### src/rtl/xbar_banks_pea_sel_sched_pkg.sv
// Shared crossbar sizes and types for the bank/PE selector scheduler.
// DRAIN_CYCLES is only used when the scheduler is built with XBAR_SEL_SCHED_DRAIN_EN.
package xbar_pkg;
    localparam int N_PE_PER_GROUP         = 4;
    localparam int N_BANKS_PER_STREAM     = N_PE_PER_GROUP;
    localparam int LOG_N_PE_PER_GROUP     = $clog2(N_PE_PER_GROUP);
    localparam int LOG_N_BANKS_PER_STREAM = $clog2(N_BANKS_PER_STREAM);
    localparam int N_CFG_ENTRIES          = 8;
    localparam int LOG_N_CFG_ENTRIES      = $clog2(N_CFG_ENTRIES);
    localparam int N_ITER_W               = 16;
    localparam int N_PIPE_STAGE_BANKS_PEA = 3;
    localparam int DRAIN_CYCLES           = N_PIPE_STAGE_BANKS_PEA;

    typedef logic [N_PE_PER_GROUP-1:0][LOG_N_BANKS_PER_STREAM-1:0] sel_dmem_pea_t;
    typedef logic [N_BANKS_PER_STREAM-1:0][LOG_N_PE_PER_GROUP-1:0] sel_pea_dmem_t;

    typedef struct packed {
        sel_dmem_pea_t sel_dmem_pea;
        sel_pea_dmem_t sel_pea_dmem;
    } xbar_sel_cfg_t;

    typedef enum logic [1:0] {
        IDLE  = 2'd0,
        RUN   = 2'd1,
        DRAIN = 2'd2
    } xbar_sched_state_e;
endpackage

### src/rtl/xbar_banks_pea_sel_sched_if.sv
// Control/config/selector bundle between the Mage control side (master) and the scheduler (slave).
interface xbar_banks_pea_sel_sched_if;
    import xbar_pkg::*;

    logic                         cfg_we_i;
    logic [LOG_N_CFG_ENTRIES-1:0] cfg_addr_i;
    sel_dmem_pea_t                cfg_sel_dmem_pea_i;
    sel_pea_dmem_t                cfg_sel_pea_dmem_i;
    logic                         start_i;
    logic [LOG_N_CFG_ENTRIES-1:0] last_entry_i;
    logic [N_ITER_W-1:0]          n_iter_i;
    logic                         stall_i;
    logic                         abort_i;
    sel_dmem_pea_t                sel_dmem_pea_o;
    sel_pea_dmem_t                sel_pea_dmem_o;
    logic                         sel_valid_o;
    logic                         cfg_ready_o;
    logic                         busy_o;
    logic                         done_o;

    modport master (
        output cfg_we_i, cfg_addr_i, cfg_sel_dmem_pea_i, cfg_sel_pea_dmem_i,
        output start_i, last_entry_i, n_iter_i, stall_i, abort_i,
        input  sel_dmem_pea_o, sel_pea_dmem_o, sel_valid_o, cfg_ready_o, busy_o, done_o
    );

    modport slave (
        input  cfg_we_i, cfg_addr_i, cfg_sel_dmem_pea_i, cfg_sel_pea_dmem_i,
        input  start_i, last_entry_i, n_iter_i, stall_i, abort_i,
        output sel_dmem_pea_o, sel_pea_dmem_o, sel_valid_o, cfg_ready_o, busy_o, done_o
    );
endinterface

### src/rtl/xbar_banks_pea_sel_sched_cfg_table.sv
// Crossbar configuration register file: one synchronous write port, one combinational read port.
module xbar_sel_cfg_table
    import xbar_pkg::*;
(
    input  logic                         clk_i,
    input  logic                         rst_i,
    input  logic                         we_i,
    input  logic [LOG_N_CFG_ENTRIES-1:0] waddr_i,
    input  xbar_sel_cfg_t                wdata_i,
    input  logic [LOG_N_CFG_ENTRIES-1:0] raddr_i,
    output xbar_sel_cfg_t                rdata_o
);
    xbar_sel_cfg_t mem_q [N_CFG_ENTRIES];

    always_ff @(posedge clk_i or posedge rst_i) begin
        if (rst_i) begin
            for (int i = 0; i < N_CFG_ENTRIES; i++) begin
                mem_q[i] <= '0;
            end
        end else if (we_i) begin
            mem_q[waddr_i] <= wdata_i;
        end
    end

    assign rdata_o = mem_q[raddr_i];
endmodule

### src/rtl/xbar_banks_pea_sel_sched.sv
// Replays crossbar selector entries 0..last for n_iter iterations after a start pulse.
// XBAR_SEL_SCHED_DRAIN_EN adds a DRAIN phase of DRAIN_CYCLES before done is reported.
module xbar_banks_pea_sel_sched
    import xbar_pkg::*;
(
    input  logic                        clk_i,
    input  logic                        rst_i,
    xbar_banks_pea_sel_sched_if.slave   bus
);
    localparam logic [N_ITER_W-1:0]          ITER_ONE = N_ITER_W'(1);
    localparam logic [LOG_N_CFG_ENTRIES-1:0] PTR_ONE  = LOG_N_CFG_ENTRIES'(1);

`ifdef XBAR_SEL_SCHED_DRAIN_EN
    localparam int DRAIN_CNT_W = $clog2(DRAIN_CYCLES + 1);
    localparam logic [DRAIN_CNT_W-1:0] DRAIN_LOAD = DRAIN_CNT_W'(DRAIN_CYCLES - 1);
    logic [DRAIN_CNT_W-1:0] drain_cnt_q;
`endif

    xbar_sched_state_e            state_q;
    logic [LOG_N_CFG_ENTRIES-1:0] ptr_q;
    logic [LOG_N_CFG_ENTRIES-1:0] last_q;
    logic [N_ITER_W-1:0]          iter_q;
    logic [N_ITER_W-1:0]          n_iter_q;
    logic                         fin_q;
    xbar_sel_cfg_t                sel_q;
    logic                         sel_valid_q;
    logic                         busy_q;
    logic                         done_q;

    logic                         tbl_we;
    logic [LOG_N_CFG_ENTRIES-1:0] rd_addr;
    xbar_sel_cfg_t                wr_cfg;
    xbar_sel_cfg_t                rd_cfg;
    xbar_sel_cfg_t                step_cfg;
    logic [LOG_N_CFG_ENTRIES-1:0] cur_ptr;
    logic [LOG_N_CFG_ENTRIES-1:0] cur_last;
    logic [N_ITER_W-1:0]          cur_iter;
    logic [N_ITER_W-1:0]          cur_n_iter;
    logic                         wrap;
    logic [LOG_N_CFG_ENTRIES-1:0] nxt_ptr;
    logic [N_ITER_W-1:0]          nxt_iter;
    logic                         final_step;

    assign tbl_we  = bus.cfg_we_i && (state_q == IDLE);
    assign rd_addr = (state_q == IDLE) ? '0 : ptr_q;
    assign wr_cfg  = '{sel_dmem_pea: bus.cfg_sel_dmem_pea_i, sel_pea_dmem: bus.cfg_sel_pea_dmem_i};

    xbar_sel_cfg_table u_table (
        .clk_i   (clk_i),
        .rst_i   (rst_i),
        .we_i    (tbl_we),
        .waddr_i (bus.cfg_addr_i),
        .wdata_i (wr_cfg),
        .raddr_i (rd_addr),
        .rdata_o (rd_cfg)
    );

    // A write landing on the same edge as start must be seen by the first step.
    assign step_cfg = (tbl_we && (bus.cfg_addr_i == rd_addr)) ? wr_cfg : rd_cfg;

    // Step bookkeeping: in IDLE the step being issued is entry 0 of iteration 0 of the new run.
    assign cur_ptr    = (state_q == IDLE) ? '0 : ptr_q;
    assign cur_iter   = (state_q == IDLE) ? '0 : iter_q;
    assign cur_last   = (state_q == IDLE) ? bus.last_entry_i : last_q;
    assign cur_n_iter = (state_q == IDLE) ? bus.n_iter_i : n_iter_q;
    assign wrap       = (cur_ptr == cur_last);
    assign nxt_ptr    = wrap ? '0 : cur_ptr + PTR_ONE;
    assign nxt_iter   = wrap ? cur_iter + ITER_ONE : cur_iter;
    assign final_step = wrap && (cur_iter == cur_n_iter - ITER_ONE);

    always_ff @(posedge clk_i or posedge rst_i) begin
        if (rst_i) begin
            state_q     <= IDLE;
            ptr_q       <= '0;
            last_q      <= '0;
            iter_q      <= '0;
            n_iter_q    <= '0;
            fin_q       <= 1'b0;
            sel_q       <= '0;
            sel_valid_q <= 1'b0;
            busy_q      <= 1'b0;
            done_q      <= 1'b0;
`ifdef XBAR_SEL_SCHED_DRAIN_EN
            drain_cnt_q <= '0;
`endif
        end else begin
            done_q <= 1'b0;
            if (bus.abort_i) begin
                state_q     <= IDLE;
                ptr_q       <= '0;
                iter_q      <= '0;
                fin_q       <= 1'b0;
                sel_valid_q <= 1'b0;
                busy_q      <= 1'b0;
`ifdef XBAR_SEL_SCHED_DRAIN_EN
                drain_cnt_q <= '0;
`endif
            end else begin
                case (state_q)
                    IDLE: begin
                        if (bus.start_i) begin
                            last_q   <= bus.last_entry_i;
                            n_iter_q <= bus.n_iter_i;
                            if (bus.n_iter_i == '0) begin
                                done_q <= 1'b1;
                            end else begin
                                state_q     <= RUN;
                                busy_q      <= 1'b1;
                                sel_q       <= step_cfg;
                                sel_valid_q <= 1'b1;
                                ptr_q       <= nxt_ptr;
                                iter_q      <= nxt_iter;
                                fin_q       <= final_step;
                            end
                        end
                    end
                    RUN: begin
                        // fin_q: the final step was already shown, so stall no longer applies.
                        if (fin_q) begin
                            fin_q       <= 1'b0;
                            ptr_q       <= '0;
                            iter_q      <= '0;
                            sel_valid_q <= 1'b0;
`ifdef XBAR_SEL_SCHED_DRAIN_EN
                            state_q     <= DRAIN;
                            drain_cnt_q <= DRAIN_LOAD;
`else
                            state_q     <= IDLE;
                            busy_q      <= 1'b0;
                            done_q      <= 1'b1;
`endif
                        end else if (bus.stall_i) begin
                            sel_valid_q <= 1'b0;
                        end else begin
                            sel_q       <= step_cfg;
                            sel_valid_q <= 1'b1;
                            ptr_q       <= nxt_ptr;
                            iter_q      <= nxt_iter;
                            fin_q       <= final_step;
                        end
                    end
`ifdef XBAR_SEL_SCHED_DRAIN_EN
                    DRAIN: begin
                        if (drain_cnt_q == '0) begin
                            state_q <= IDLE;
                            busy_q  <= 1'b0;
                            done_q  <= 1'b1;
                        end else begin
                            drain_cnt_q <= drain_cnt_q - 1'b1;
                        end
                    end
`endif
                    default: begin
                        state_q     <= IDLE;
                        busy_q      <= 1'b0;
                        sel_valid_q <= 1'b0;
                    end
                endcase
            end
        end
    end

    assign bus.sel_dmem_pea_o = sel_q.sel_dmem_pea;
    assign bus.sel_pea_dmem_o = sel_q.sel_pea_dmem;
    assign bus.sel_valid_o    = sel_valid_q;
    assign bus.busy_o         = busy_q;
    assign bus.done_o         = done_q;
    assign bus.cfg_ready_o    = (state_q == IDLE);
endmodule

### src/flat_wrapper.sv
// flat-port wrapper written by rule: the top's interface ports become plain ports
module xbar_banks_pea_sel_sched_flat import xbar_pkg::*;
  (clk_i, rst_i, bus_cfg_we_i, bus_cfg_addr_i, bus_cfg_sel_dmem_pea_i, bus_cfg_sel_pea_dmem_i, bus_start_i, bus_last_entry_i, bus_n_iter_i, bus_stall_i, bus_abort_i, bus_sel_dmem_pea_o, bus_sel_pea_dmem_o, bus_sel_valid_o, bus_cfg_ready_o, bus_busy_o, bus_done_o);
  xbar_banks_pea_sel_sched_if bus_i ();
  input  logic clk_i;
  input  logic rst_i;
  input wire logic [$bits(bus_i.cfg_we_i)-1:0] bus_cfg_we_i;
  input wire logic [$bits(bus_i.cfg_addr_i)-1:0] bus_cfg_addr_i;
  input wire logic [$bits(bus_i.cfg_sel_dmem_pea_i)-1:0] bus_cfg_sel_dmem_pea_i;
  input wire logic [$bits(bus_i.cfg_sel_pea_dmem_i)-1:0] bus_cfg_sel_pea_dmem_i;
  input wire logic [$bits(bus_i.start_i)-1:0] bus_start_i;
  input wire logic [$bits(bus_i.last_entry_i)-1:0] bus_last_entry_i;
  input wire logic [$bits(bus_i.n_iter_i)-1:0] bus_n_iter_i;
  input wire logic [$bits(bus_i.stall_i)-1:0] bus_stall_i;
  input wire logic [$bits(bus_i.abort_i)-1:0] bus_abort_i;
  output wire logic [$bits(bus_i.sel_dmem_pea_o)-1:0] bus_sel_dmem_pea_o;
  output wire logic [$bits(bus_i.sel_pea_dmem_o)-1:0] bus_sel_pea_dmem_o;
  output wire logic [$bits(bus_i.sel_valid_o)-1:0] bus_sel_valid_o;
  output wire logic [$bits(bus_i.cfg_ready_o)-1:0] bus_cfg_ready_o;
  output wire logic [$bits(bus_i.busy_o)-1:0] bus_busy_o;
  output wire logic [$bits(bus_i.done_o)-1:0] bus_done_o;
  assign bus_i.cfg_we_i = bus_cfg_we_i;
  assign bus_i.cfg_addr_i = bus_cfg_addr_i;
  assign bus_i.cfg_sel_dmem_pea_i = bus_cfg_sel_dmem_pea_i;
  assign bus_i.cfg_sel_pea_dmem_i = bus_cfg_sel_pea_dmem_i;
  assign bus_i.start_i = bus_start_i;
  assign bus_i.last_entry_i = bus_last_entry_i;
  assign bus_i.n_iter_i = bus_n_iter_i;
  assign bus_i.stall_i = bus_stall_i;
  assign bus_i.abort_i = bus_abort_i;
  assign bus_sel_dmem_pea_o = bus_i.sel_dmem_pea_o;
  assign bus_sel_pea_dmem_o = bus_i.sel_pea_dmem_o;
  assign bus_sel_valid_o = bus_i.sel_valid_o;
  assign bus_cfg_ready_o = bus_i.cfg_ready_o;
  assign bus_busy_o = bus_i.busy_o;
  assign bus_done_o = bus_i.done_o;
  xbar_banks_pea_sel_sched u_core (.clk_i(clk_i), .rst_i(rst_i), .bus(bus_i));
endmodule
### config.mk
export PLATFORM = ihp-sg13g2
export DESIGN_NAME = xbar_banks_pea_sel_sched_flat
export DESIGN_NICKNAME = d
export VERILOG_FILES = /design/src/rtl/xbar_banks_pea_sel_sched_pkg.sv /design/src/rtl/xbar_banks_pea_sel_sched_if.sv /design/src/rtl/xbar_banks_pea_sel_sched_cfg_table.sv /design/src/rtl/xbar_banks_pea_sel_sched.sv /design/src/flat_wrapper.sv
export SDC_FILE = /design/constraint.sdc
export NUM_CORES = 1
export LEC_CHECK = 0
export BUFFER_PORTS_ARGS = -buffer_cell sg13g2_buf_2
export CORE_AREA = 20 20 230 233
export CTS_CLUSTER_SIZE = 8
export DETAILED_ROUTE_END_ITERATION = 8
export DIE_AREA = 0 0 250 253
export MAX_ROUTING_LAYER = Metal4
export PLACE_DENSITY_LB_ADDON = 0.2
export SLEW_MARGIN = 10
export SYNTH_ARGS = -nofsm -noshare
export SYNTH_HDL_FRONTEND = slang
export SYNTH_SLANG_ARGS = --single-unit
### constraint.sdc
create_clock -name clk_i -period 3.47 [get_ports clk_i]
set_clock_uncertainty 0.15 [all_clocks]
set_input_delay 0.1735 -clock clk_i [delete_from_list [all_inputs] [get_ports clk_i]]
set_output_delay 0.1735 -clock clk_i [all_outputs]
set_load 0.01 [all_outputs]
=== Word level (Yosys, flattened, before mapping) ===
Cells that the tools add are included.

* Word-level logic and storage cells: 171
* Bits in registers: 188
* Input port bits: 44

* Equal/unequal tests: 12
* Add/sub/neg operators: 3
* Reductions and logical operators: 14
* Muxes and demuxes: 55
* Order comparisons: 3
* Bitwise operators: 3

{| class="wikitable"
|+ Operators by type and width
! operator !! number
|-
| 16-bit 2-to-1 mux || 16
|-
| 128-bit bitwise mux || 1
|-
| 16-bit case mux with 2 select lines || 2
|-
| 16-bit binary-select mux with 3-bit select || 1
|-
| 16-bit demux with 3-bit select || 1
|-
| 3-bit 2-to-1 mux || 8
|-
| 16-bit by 1-bit adder with 16-bit output (second input constant) || 1
|-
| 16-bit == test || 1
|-
| 16-bit logical NOT || 1
|-
| 1-bit 2-to-1 mux || 16
|-
| 16-bit by 1-bit subtractor with 16-bit output (second input constant) || 1
|-
| 3-bit AND reduction || 3
|-
| 4-bit greater-or-equal comparator (second input constant) || 2
|-
| 2-bit 2-to-1 mux || 4
|-
| 2-bit != test (second input constant) || 4
|-
| 3-bit NOT with 4-bit output || 2
|-
| 1-bit case mux with 2 select lines || 4
|-
| 3-bit == test || 2
|-
| 3-bit != test (second input constant) || 2
|-
| 3-bit case mux with 2 select lines || 1
|-
| 6-bit AND reduction || 1
|-
| 1-bit logical AND || 4
|-
| 4-bit by 1-bit less-than comparator with 1-bit output (second input constant) || 1
|-
| 4-bit by 3-bit != test with 1-bit output (second input constant) || 1
|-
| 10 further kinds || 10
|}

=== Depth between registers and ports, before layout ===
Gate-level depths: netlist of run 1.

* Depth in word-level cells: 10
* Mapped depth: 11
* Gate-level depth less buffers: 7

=== By module ===
From an unflattened synthesis of run 1, not the netlist that was laid out.

* Cells, all modules: 766
* Area total of the unflattened synthesis: 17447.2 um^2

{| class="wikitable"
|+ Modules (own cells, without submodules)
! module !! cells an instance !! sequential area each (um^2) !! instances !! area each (um^2)
|-
| xbar_sel_cfg_table || 360 || 6270.6 || 1 || 10815.6
|-
| xbar_banks_pea_sel_sched || 406 || 2841.4 || 1 || 6631.5
|}

=== Worst setup path before layout of run 1 ===
OpenSTA, ideal clock, no wires.

* Path type: reg-to-reg
* Start: register u_core.state_q[0]
* End: register u_core.fin_q
* Path slack: 1881 ps
* Setup time: 117 ps
* Arrival time: 1322 ps
* Stages on the path, launching flop included: 10
* Buffers on the path: 2
* Cells stage by stage: dfrbpq_1 -> buf_8 -> nor4_2 -> a21oi_2 -> or3_1 -> buf_2 -> nor2_1 -> mux2_1 -> nor4_1 -> a21o_1

* Longest elaborated chain between the ends: 9

{| class="wikitable"
|+ RTL lines
! item !! line !! text
|-
| from (decl) || xbar_banks_pea_sel_sched.sv:19 || <nowiki>xbar_sched_state_e state_q;</nowiki>
|-
| from (signal assigned) || xbar_banks_pea_sel_sched.sv:73 || <nowiki>state_q <= IDLE;</nowiki>
|-
| from (signal assigned) || xbar_banks_pea_sel_sched.sv:89 || <nowiki>state_q <= IDLE;</nowiki>
|-
| from (signal assigned) || xbar_banks_pea_sel_sched.sv:107 || <nowiki>state_q <= RUN;</nowiki>
|-
| 2-bit logical NOT || n/a ||
|-
| 16-bit 2-to-1 mux || xbar_banks_pea_sel_sched.sv:65 || <nowiki>assign cur_n_iter = (state_q == IDLE) ? bus.n_iter_i : n_iter_q;</nowiki>
|-
| 16-bit by 1-bit subtractor with 16-bit output || xbar_banks_pea_sel_sched.sv:69 || <nowiki>assign final_step = wrap && (cur_iter == cur_n_iter - ITER_ONE);</nowiki>
|-
| 16-bit == test || xbar_banks_pea_sel_sched.sv:69 ||
|-
| 1-bit logical AND || xbar_banks_pea_sel_sched.sv:69 ||
|-
| 1-bit 2-to-1 mux (on tied branches) || xbar_banks_pea_sel_sched.sv:132, xbar_banks_pea_sel_sched.sv:104 ||
|-
| 1-bit 2-to-1 mux (on tied branches) || xbar_banks_pea_sel_sched.sv:119, xbar_banks_pea_sel_sched.sv:101 ||
|-
| 1-bit case mux with 2 select lines || xbar_banks_pea_sel_sched.sv:99 || <nowiki>case (state_q)</nowiki>
|-
| 1-bit 2-to-1 mux || xbar_banks_pea_sel_sched.sv:88 || <nowiki>if (bus.abort_i) begin</nowiki>
|-
| to (signal assigned) || xbar_banks_pea_sel_sched.sv:113 || <nowiki>fin_q <= final_step;</nowiki>
|-
| to (signal assigned) || xbar_banks_pea_sel_sched.sv:139 || <nowiki>fin_q <= final_step;</nowiki>
|-
| to (decl) || xbar_banks_pea_sel_sched.sv:24 || <nowiki>logic fin_q;</nowiki>
|}

Several ways; a longest one is shown, not always the timed one. The select of a mux whose other input is x is not followed.
A chain may end at the register's enable or synchronous reset.

=== Worst setup path after layout of run 1 ===
* Start: register u_core.state_q[0]
* End: register u_core.iter_q[7]

* Longest elaborated chain between the ends: 8

{| class="wikitable"
|+ RTL lines
! item !! line !! text
|-
| 2-bit logical NOT || n/a ||
|-
| 16-bit 2-to-1 mux (tied with other cells) || xbar_banks_pea_sel_sched.sv:63 || <nowiki>assign cur_iter = (state_q == IDLE) ? '0 : iter_q;</nowiki>
|-
| 16-bit by 1-bit adder with 16-bit output / 3-bit == test (equally long branches) || xbar_banks_pea_sel_sched.sv:68, xbar_banks_pea_sel_sched.sv:66 ||
|-
| 16-bit 2-to-1 mux || xbar_banks_pea_sel_sched.sv:68 || <nowiki>assign nxt_iter = wrap ? cur_iter + ITER_ONE : cur_iter;</nowiki>
|-
| 16-bit 2-to-1 mux (on tied branches) || xbar_banks_pea_sel_sched.sv:132, xbar_banks_pea_sel_sched.sv:104 ||
|-
| 16-bit 2-to-1 mux (on tied branches) || xbar_banks_pea_sel_sched.sv:119, xbar_banks_pea_sel_sched.sv:101 ||
|-
| 16-bit case mux with 2 select lines || xbar_banks_pea_sel_sched.sv:99 ||
|-
| 16-bit 2-to-1 mux || xbar_banks_pea_sel_sched.sv:88 ||
|-
| to (signal assigned) || xbar_banks_pea_sel_sched.sv:112 || <nowiki>iter_q <= nxt_iter;</nowiki>
|-
| to (signal assigned) || xbar_banks_pea_sel_sched.sv:138 || <nowiki>iter_q <= nxt_iter;</nowiki>
|-
| to (decl) || xbar_banks_pea_sel_sched.sv:22 || <nowiki>logic [N_ITER_W-1:0] iter_q;</nowiki>
|}

Several ways; a longest one is shown, not always the timed one. The select of a mux whose other input is x is not followed.

==> results of run 1 <==
## final cells by class
type	count	share of cell area [%]
Multi-Input combinational cell	524	36.4
Sequential cell	186	45.8
Inverter	28	0.784
Timing Repair Buffer	188	9.31
Clock buffer	49	7.56
Clock inverter	6	0.164
## worst reg2reg max path: cells and delay by family, from the launching register on
| family | cells | stage delay, ps |
|---|---|---|
| and+or+nand+nor | 4 | 900 |
| AOI/OAI and AO/OA | 2 | 240 |
| DFF | 1 | 240 |
| buffers and inverters | 3 | 560 |
## logic make-up (layout without fill, tap and decap cells)
family                    Yosys count  after routing  share of synthesized area [%]
buffers and inverters             106            271                           5.93
xor gates and xnor gates           21             21                           1.75
AOI/OAI and AO/OA                 122            122                           6.77
DFF                               186            186                           52.4
and+or+nand+nor                   200            200                           10.6
muxes                             181            181                           22.6
## stage by stage
stage / hold WS [ps] / util (%) / instance area (µm²)
3_5_place_dp: 130 / 40.6 / 17700
6_report: 39.1 / 45.6 / 19900
4_1_cts: 5.45 / 45.6 / 19900
2_1_floorplan: 119 / - / 17400
3_3_place_gp: 131 / 40.6 / 17700
5_1_grt: 19.2 / 45.6 / 19900
## flip-flops by register name, summed over array words and instances (netlist names)
signal and cells:
u_core.last_q 3, u_core.fin_q 1, u_core.iter_q 16, u_core.u_table.mem_q 128, u_core.bus.sel_dmem_pea_o 8, u_core.n_iter_q 16
u_core.bus.sel_pea_dmem_o 8, u_core.bus.sel_valid_o 1, u_core.bus.done_o 1, u_core.state_q 1, u_core.ptr_q 3
## where the power goes
part,internal [mW],switching (mW)
registers,3.52,0.184
clock network,1.37,0.673
logic,0.480,0.292
total,5.37,1.15
## cells in the final DEF, fill, tap and decap left out, types with 17 or more instances in the layout
cell             n
a21oi_1         34
and2_1          22
buf_1           83
buf_2           64
buf_8           33
dfrbpq_1       186
dlygate4sd3_1   41
inv_1           32
mux2_1         149
mux4_1          32
nand2_1         44
nand3_1         17
nor2_1          37
nor3_1          17
o21ai_1         68
## layer usage
metal | GRT usage, % | up-vias | part of all wire [%]
Metal5 | - | - | 0
Metal4 | 0 | 0 | 1.5
Metal3 | 12.1 | 100 | 47
Metal2 | 16.5 | 3038 | 51
Metal1 | - | 3398 | -
## worst max path at each step
stage                                        from                           end  cells past startpoint
finish              u_core.state_q[0]$_DFFE_PP0P_  u_core.iter_q[7]$_DFFE_PP0P_                      9
global route        u_core.state_q[0]$_DFFE_PP0P_  u_core.iter_q[7]$_DFFE_PP0P_                      9
CTS                 u_core.state_q[0]$_DFFE_PP0P_  u_core.iter_q[7]$_DFFE_PP0P_                      9
detailed placement  u_core.state_q[0]$_DFFE_PP0P_  u_core.iter_q[7]$_DFFE_PP0P_                      9
global placement    u_core.state_q[0]$_DFFE_PP0P_  u_core.iter_q[7]$_DFFE_PP0P_                      9
floorplan                                   rst_i   u_core.bus.done_o$_DFF_PP0_                      1
## what timing repair did
action	in CTS	in global routing
hold endpoints to repair	156	0
endpoints found under the setup margin	0	0
setup buffers	0	0
hold buffers	41	0
==> results.sh, run 1 <==
export IMPL_rsz0062_at_grt="false"
export IMPL_initial_core_util_pct=39.9
export IMPL_post_place_ws_ps=1270
export IMPL_period_share_pct=63.2
export IMPL_finalHoldViolations=0
export IMPL_synth_area_mm2=0.0174
export IMPL_crit_type="reg -> reg"
export IMPL_r2r_cells=9
export IMPL_grt_pass1_wl_um=50900
export IMPL_rr_startpoint="u_core.state_q[0]$_DFFE_PP0P_"
export IMPL_synth_area_top_cells="dfrbpq_1, mux2_1, mux4_1, o21ai_1, nand2_1"
export IMPL_grt_usage_pct=9.72
export IMPL_required_ps=3570
export IMPL_grt_max_degree=17
export IMPL_place_inst=885
export IMPL_end_kind="register"
export IMPL_syn_avg_cell_area_um2=21.3
export IMPL_wl_metal3_um=16100
export IMPL_htree_levels=5
export IMPL_cp_start_kind="register"
export IMPL_via_count=6536
export IMPL_violations="fanout limit"
export IMPL_r2r_end="u_core.iter_q[7]$_DFFE_PP0P_"
export IMPL_drt_total_wl_um=33900
export IMPL_synthFlopType="dfrbpq_1"
export IMPL_grt_ovfl_total=0
export IMPL_avgRoutedWirePerCell_um=34.6
export IMPL_max_vdd_ir_drop_uv=4420
export IMPL_path_buf_inv=3
export IMPL_nets=1021
export IMPL_power_density_mw_per_mm2=328
export IMPL_yosysTopAreaCellShare_pct=52.4
export IMPL_hold_depth=3
export IMPL_synthTopCellsByCount="dfrbpq_1, mux2_1, o21ai_1, nand2_1, nor2_1"
export IMPL_chipHeight_um=253
export IMPL_power_leakage_nw=1630
export IMPL_status="finished with violations"
export IMPL_synth_most_common_cell="dfrbpq_1"
export IMPL_fmax_ghz=0.456
export IMPL_synth_fp_nets=860
export IMPL_crit_chain="buf_1, nor4_2, and4_1, a221oi_1, nor2_1, buf_1, buf_1, nand2b_1, a21o_1"
export IMPL_layout_cells_non_filler=981
export IMPL_multi_input_area_mm2=0.00724
export IMPL_cts_resized_gates=0
export IMPL_cpLargestDelayFamily="simple AND/OR/NAND/NOR gates"
export IMPL_fin_ws_ps=1280
export IMPL_setup_violations=0
export IMPL_slew_violations=0
export IMPL_fillers=2445
export IMPL_io_buffer_count=63
export IMPL_first_pass_iters=4
export IMPL_area_growth_pct=14.5
export IMPL_relSlewSlack_pct=70.8
export IMPL_core_area_mm2=0.0436
export IMPL_metal4WireLength_um=517
export IMPL_antenna_found_initial=0
export IMPL_power_total_mw=6.52
export IMPL_dieArea_mm2=0.0633
export IMPL_maxCapViolations=0
export IMPL_worstHoldPathType="in -> reg"
export IMPL_period_minus_slack_ps=2190
export IMPL_die_w_um=250
export IMPL_path_clk_slew_ps=30
export IMPL_drt_iter0_drc=261
export IMPL_arrival_ps=2300
export IMPL_drv_fanout=1
export IMPL_yosysWarnings=1
export IMPL_synth_seq_area_share_pct=52.4
export IMPL_rows=55
export IMPL_ff_latch_area_mm2=0.00911
export IMPL_cts_root_buf="buf_8"
export IMPL_globalplace_congestion=0.588
export IMPL_cts_buffers=49
export IMPL_crit_fanout=8
export IMPL_rrSetupSlack_ps=1280
export IMPL_ant_nets=0
export IMPL_taps=0
export IMPL_tightest_slew_ps=732
export IMPL_syn_instance_count=816
export IMPL_path_common_cell="buf_1"
export IMPL_hp_start="bus_cfg_addr_i[1]"
export IMPL_final_setup_tns_ps=0
export IMPL_cts_tree="done"
export IMPL_clk_latency_ps=380
export IMPL_critPathMaxStageDelay_ps=290
export IMPL_hold_end="u_core.u_table.mem_q[56]$_DFFE_PP0P_"
export IMPL_ys_ff_latch=186
export IMPL_ys_types=36
export IMPL_cts_sinks=186
export IMPL_synth_area_leader_cell="dfrbpq_1"
export IMPL_first_global_vias=7060
export IMPL_dpl_hpwl_um=24500
export IMPL_viasPerCell=6.66
export IMPL_drc_errors=0
export IMPL_antenna_cells=0
export IMPL_wl_metal2_um=17300
export IMPL_drive_gt1_share_pct=12.6
export IMPL_cp_slowest_cell="nor2_1"
export IMPL_cts_buffer_depth=3
export IMPL_io_pin_count=64
No activity file was read; power rests on OpenSTA's default activity.
==> run 2: changes to the inputs <==
==> constraint.sdc (replaced) <==
create_clock -name clk_i -period 1.85 [get_ports clk_i]
set_clock_uncertainty 0.15 [all_clocks]
set_input_delay 0.0925 -clock clk_i [delete_from_list [all_inputs] [get_ports clk_i]]
set_output_delay 0.0925 -clock clk_i [all_outputs]
set_load 0.01 [all_outputs]
==> run 2 against run 1 <==
- the run still ends with fanout limit unresolved
- die area is the same
- highest routed layer unchanged
- largest power group unchanged
- power grew 88%
- clock power grew 88%
- hold slack lost 13 ps
==> results.sh, run 2 (synthesis gave the netlist of run 1 again) <==
export IMPL_hp_start="bus_cfg_we_i"
export IMPL_finalHoldViolations=0
export IMPL_swShare_pct=17.7
export IMPL_clk_latency_ps=380
export IMPL_status="finished with violations"
export IMPL_chipHeight_um=253
export IMPL_die_w_um=250
export IMPL_end_kind="register"
export IMPL_max_vdd_ir_drop_uv=9890
export IMPL_taps=0
export IMPL_cts_buffers=49
export IMPL_io_pin_count=64
export IMPL_path_clk_slew_ps=30
export IMPL_postCtsSetupBuffers=0
export IMPL_crit_type="reg -> reg"
export IMPL_power_total_mw=12.3
export IMPL_cts_sinks=186
export IMPL_drv_fanout=1
export IMPL_rr_startpoint="u_core.state_q[0]$_DFFE_PP0P_"
export IMPL_dieArea_mm2=0.0633
export IMPL_slew_violations=0
export IMPL_cp_slowest_cell="nand4_1"
export IMPL_finalCoreUtilization_pct=46.6
export IMPL_required_ps=1940
export IMPL_dpl_hpwl_um=24700
export IMPL_io_buffer_count=63
export IMPL_cts_tree="done"
export IMPL_pwr_share_clk_pct=31.4
export IMPL_regMostFlops="u_core.u_table.mem_q"
export IMPL_period_share_pct=93.3
export IMPL_crit_chain="buf_2, nand2_2, nor4_2, nand4_1, nor2_2, nand3_1, xnor2_1, o21ai_1"
export IMPL_core_area_mm2=0.0436
export IMPL_viasPerCell=6.61
export IMPL_drt_total_wl_um=33800
export IMPL_grt_pass1_wl_um=51500
export IMPL_r2r_cells=8
export IMPL_final_cell_mix="dfrbpq_1, mux2_1, buf_2"
export IMPL_hold_depth=4
export IMPL_cp_start_kind="register"
export IMPL_largest_reg_flops=128
export IMPL_cp_startpoint="u_core.state_q[0]$_DFFE_PP0P_"
export IMPL_grt_usage_pct=9.74
export IMPL_path_buf_inv=1
export IMPL_arrival_ps=1820
export IMPL_fmax_ghz=0.579
export IMPL_tightest_slew_ps=356
export IMPL_area_growth_pct=17.0
export IMPL_crit_fanout=8
export IMPL_drc_errors=0
export IMPL_antenna_cells=0
export IMPL_power_switching_mw=2.17
export IMPL_grt_ovfl_total=0
export IMPL_first_global_vias=7145
export IMPL_seqPwrFrac_pct=56.5
export IMPL_power_density_mw_per_mm2=603
export IMPL_ant_nets=0
export IMPL_path_depth=8
export IMPL_worstHoldPathType="in -> reg"
export IMPL_avgRoutedWirePerCell_um=33.5
export IMPL_drt_iter0_drc=279
export IMPL_rsz0062_at_grt="false"
export IMPL_via_count=6676
export IMPL_globalplace_congestion=0.590
export IMPL_period_minus_slack_ps=1730
export IMPL_critPathMaxStageDelay_ps=280
export IMPL_final_common_cell="dfrbpq_1"
export IMPL_htree_levels=5
export IMPL_relSlewSlack_pct=85.8
export IMPL_reg_largest_list="u_core.u_table.mem_q: 128 flops, u_core.iter_q: 16 flops, u_core.n_iter_q: 16 flops"
export IMPL_cts_buffer_depth=3
export IMPL_combPwrFrac_pct=12.2
export IMPL_first_pass_iters=4
export IMPL_power_leakage_nw=1610
export IMPL_cts_root_buf="buf_8"
export IMPL_violations="fanout limit"
export IMPL_grt_max_degree=17
export IMPL_intPower_mw=10.1
export IMPL_maxCapViolations=0
export IMPL_rows=55
export IMPL_setup_violations=0
export IMPL_antenna_found_initial=0
export IMPL_nets=1050
export IMPL_drive_gt1_share_pct=16.0
export IMPL_cpLargestDelayFamily="simple AND/OR/NAND/NOR gates"
export IMPL_initial_core_util_pct=39.9
export IMPL_final_setup_tns_ps=0
## run 2: changes by cell type in the layout (fill, tap and decap cells not counted)
| cell | change |
|---|---|
| inv_1 | -1 |
| buf_1 | -16 |
| buf_4 | +4 |
| dlygate4sd3_1 | +8 |
| inv_4 | +1 |
| buf_2 | +29 |
| buf_8 | +4 |
## run 2: layer usage
metal,wire [µm],global-route usage (%),up-vias
Metal1,-,-,3466
Metal2,17400,17.0,3125
Metal3,15700,11.6,85
Metal4,757,0.122,0
Metal5,0,-,-
## run 2: metrics by stage
| stage | worst slack, ps | cell area, µm² | instances | hold slack, ps |
|---|---|---|---|---|
| detailed placement | 139 | 18000 | 906 | 145 |
| CTS | 88.5 | 20300 | 1009 | 3.87 |
| finish | 123 | 20300 | 1010 | 26.3 |
| global route | 3.74 | 20300 | 1010 | 24.0 |
| floorplan | 261 | 17400 | 816 | 38.1 |
| global placement | 168 | 18000 | 906 | 142 |
## run 2: power by group through the flow
stage                     Sequential (mW)  Combinational, mW  Clock [mW]
after floorplan                      6.88               1.07           0
after global placement               6.98               1.42           0
after detailed placement             6.98               1.44           0
after CTS                            6.94               1.51        3.89
after global routing                 7.00               1.63        4.07
final                                6.93               1.49        3.85
## run 2: area by class of cell
class,count,area [µm²]
fillers,2453,23300
flip-flops and latches,186,9110
multi-input cells,524,7240
repair buffers,217,2280
clock buffers,49,1500
inverters,28,161
clock inverters,6,32.7
## run 2: worst paths after layout
check / to / slack, ps
max: u_core.iter_q[15]$_DFFE_PP0P_ / 120
min: u_core.u_table.mem_q[88]$_DFFE_PP0P_ / 30
max reg2reg: u_core.iter_q[15]$_DFFE_PP0P_ / 120
min reg2reg: u_core.u_table.mem_q[120]$_DFFE_PP0P_ / 150
max in group asynchronous: u_core.u_table.mem_q[71]$_DFFE_PP0P_ / 770
min in group asynchronous: u_core.u_table.mem_q[77]$_DFFE_PP0P_ / 210
## run 2: repair_timing
item | 4_1_cts | 5_1_grt
gates resized for setup | 0 | 1
endpoints found under the hold margin | 181 | 1
endpoints found under the setup margin | 0 | 1
hold buffers | 48 | 1
## run 2: tightest hold or removal path, cell delays in order
cell	delay, ps
buf_2	80
nand4_1	70
buf_1	120
mux2_1	120
==> run 3: changes to the inputs <==
--- a/config.mk
+++ b/config.mk
@@ -6,10 +6,10 @@
 export NUM_CORES = 1
 export LEC_CHECK = 0
 export BUFFER_PORTS_ARGS = -buffer_cell sg13g2_buf_2
-export CORE_AREA = 20 20 230 233
+export CORE_AREA = 20 20 262 265
 export CTS_CLUSTER_SIZE = 8
 export DETAILED_ROUTE_END_ITERATION = 8
-export DIE_AREA = 0 0 250 253
+export DIE_AREA = 0 0 282 285
 export MAX_ROUTING_LAYER = Metal4
 export PLACE_DENSITY_LB_ADDON = 0.2
 export SLEW_MARGIN = 10
==> run 3 against run 2 <==
- the flow still finishes with violations (fanout limit)
- power grew 0.57%
- via count up 1.1%
- sequential share of layout area shrank 0.29 points
- non-clock buffer count increased by 7
- cell area up 0.66%
- worst setup slack got worse by 2.7 ps
- sequential power hardly changed
- sequential cell count is the same
- combinational power grew 3%
- core utilization decreased by 12 points
- register-to-register slack barely moved
- critical path type unchanged
==> results.sh, run 3 (synthesis gave the netlist of run 1 again) <==
export IMPL_power_density_mw_per_mm2=603
export IMPL_fmax_ghz=0.578
export IMPL_cp_slowest_cell="dlygate4sd3_1"
export IMPL_postCtsSetupBuffers=0
export IMPL_area_growth_pct=17.7
export IMPL_antenna_found_initial=0
export IMPL_rr_startpoint="u_core.state_q[0]$_DFFE_PP0P_"
export IMPL_final_cell_mix="dfrbpq_1, mux2_1, buf_2"
export IMPL_required_ps=1950
export IMPL_end_kind="register"
export IMPL_regMostFlops="u_core.u_table.mem_q"
export IMPL_cts_tree="done"
export IMPL_violations="fanout limit"
export IMPL_dieArea_mm2=0.0804
export IMPL_cts_root_buf="buf_8"
export IMPL_arrival_ps=1830
export IMPL_setup_violations=0
export IMPL_cp_startpoint="u_core.state_q[0]$_DFFE_PP0P_"
export IMPL_relSlewSlack_pct=84.6
export IMPL_finalHoldViolations=0
export IMPL_max_vdd_ir_drop_uv=6070
export IMPL_first_global_vias=7386
export IMPL_worstHoldPathType="in -> reg"
export IMPL_globalplace_congestion=0.619
export IMPL_drt_total_wl_um=35600
export IMPL_path_clk_slew_ps=30
export IMPL_initial_core_util_pct=29.8
export IMPL_first_pass_iters=4
export IMPL_io_buffer_count=63
export IMPL_clk_latency_ps=370
export IMPL_ff_latch_area_mm2=0.00911
export IMPL_cts_buffer_depth=3
export IMPL_io_pin_count=64
export IMPL_cts_buffers=49
export IMPL_period_minus_slack_ps=1730
export IMPL_maxCapViolations=0
export IMPL_tightest_slew_ps=385
export IMPL_die_w_um=282
export IMPL_dpl_hpwl_um=26300
export IMPL_grt_usage_pct=8.16
export IMPL_final_common_cell="dfrbpq_1"
export IMPL_nets=1057
export IMPL_path_common_cell="buf_4"
export IMPL_antenna_cells=0
export IMPL_multi_input_area_mm2=0.00726
export IMPL_critPathMaxStageDelay_ps=370
export IMPL_r2r_end="u_core.u_table.mem_q[127]$_DFFE_PP0P_"
export IMPL_setup_worst_path_end="u_core.u_table.mem_q[127]$_DFFE_PP0P_"
export IMPL_viasPerCell=6.64
export IMPL_status="finished with violations"
export IMPL_finalCoreUtilization_pct=35.0
export IMPL_avgRoutedWirePerCell_um=35.0
export IMPL_core_area_mm2=0.0584
export IMPL_fillers=3669
export IMPL_drt_iter0_drc=252
export IMPL_crit_fanout=8
export IMPL_grt_pass1_wl_um=53700
export IMPL_drive_gt1_share_pct=15.7
export IMPL_htree_levels=5
export IMPL_power_leakage_nw=2510
export IMPL_via_count=6748
export IMPL_slew_violations=0
export IMPL_rrSetupSlack_ps=120
export IMPL_post_place_ws_ps=96.5
export IMPL_cts_sinks=186
export IMPL_largest_reg_flops=128
export IMPL_final_setup_tns_ps=0
export IMPL_cp_start_kind="register"
export IMPL_grt_max_degree=17
export IMPL_fin_ws_ps=120
export IMPL_crit_type="reg -> reg"
export IMPL_rows=64
export IMPL_period_share_pct=93.5
export IMPL_drc_errors=0
export IMPL_reg_largest_list="u_core.u_table.mem_q: 128 flops, u_core.iter_q: 16 flops, u_core.n_iter_q: 16 flops"
export IMPL_chipHeight_um=285
export IMPL_rsz0062_at_grt="false"
export IMPL_r2r_cells=8
export IMPL_ant_nets=0
export IMPL_crit_chain="buf_4, buf_1, nor4_2, buf_4, buf_2, nand2_1, o21ai_1, dlygate4sd3_1"
export IMPL_drv_fanout=1
export IMPL_taps=0
export IMPL_grt_ovfl_total=0
run 3: changes by cell type in the layout (fill, tap and decap cells not counted), moves of 2 or more:
cell    previous run  this run
buf_2             93        83
buf_1             67        79
nor4_2             4         6
nor4_1             8         6
buf_8             37        42
run 3: metrics by stage:
step	cell area [µm²]	hold WS, ps	power, mW	cells
floorplan	17400	38.1	7.95	816
global placement	18100	141	8.44	914
detailed placement	18100	144	8.44	914
CTS	20400	20.4	12.4	1017
global route	20500	44.3	12.8	1017
finish	20500	50.1	12.3	1017
run 3: worst min path at each step:
stage                                     startpoint                                     to  slack (ps)  cells after the start
6_report                                bus_cfg_we_i   u_core.u_table.mem_q[45]$_DFFE_PP0P_          50                      5
3_5_place_dp   u_core.u_table.mem_q[114]$_DFFE_PP0P_  u_core.u_table.mem_q[114]$_DFFE_PP0P_         140                      2
2_1_floorplan                       bus_n_iter_i[11]        u_core.n_iter_q[11]$_DFFE_PP0P_          40                      2
5_1_grt                                 bus_cfg_we_i   u_core.u_table.mem_q[45]$_DFFE_PP0P_          40                      5
4_1_cts                                 bus_cfg_we_i   u_core.u_table.mem_q[45]$_DFFE_PP0P_          20                      5
3_3_place_gp                        bus_n_iter_i[11]        u_core.n_iter_q[11]$_DFFE_PP0P_         140                      3
run 3: power breakdown:
| part | internal, mW | total [mW] | switching [mW] |
|---|---|---|---|
| registers | 6.59 | 6.92 | 0.331 |
| clock network | 2.58 | 3.89 | 1.31 |
| logic | 0.949 | 1.53 | 0.577 |
| total | 10.1 | 12.3 | 2.22 |
run 3: critical path, delay by kind of cell, from the launching register on:
kind	cells	cell delay [ps]
compound gates	1	40
buf+inv	5	940
flops	1	210
simple gates	2	270
run 3: area by class of cell:
type | count | share of cell area [%]
multi-input combinational | 524 | 35.5
clock inverter | 6 | 0.160
clock buffer | 49 | 7.35
sequential | 186 | 44.5
inverter | 28 | 0.789
timing repair buffer | 224 | 11.7
run 3: repair_timing:
action                                  in CTS  in global routing
gates resized for setup                      0                  5
endpoints found under the setup margin       0                 33
endpoints found under the hold margin      187                  0
hold buffers                                48                  0
run 3: per-layer routing:
metal	vias up	global-route usage [%]	routed length [µm]
Metal1	3474	-	-
Metal2	3209	13.9	18600
Metal3	65	9.95	16600
Metal5	-	-	0
Metal4	0	0.0812	425
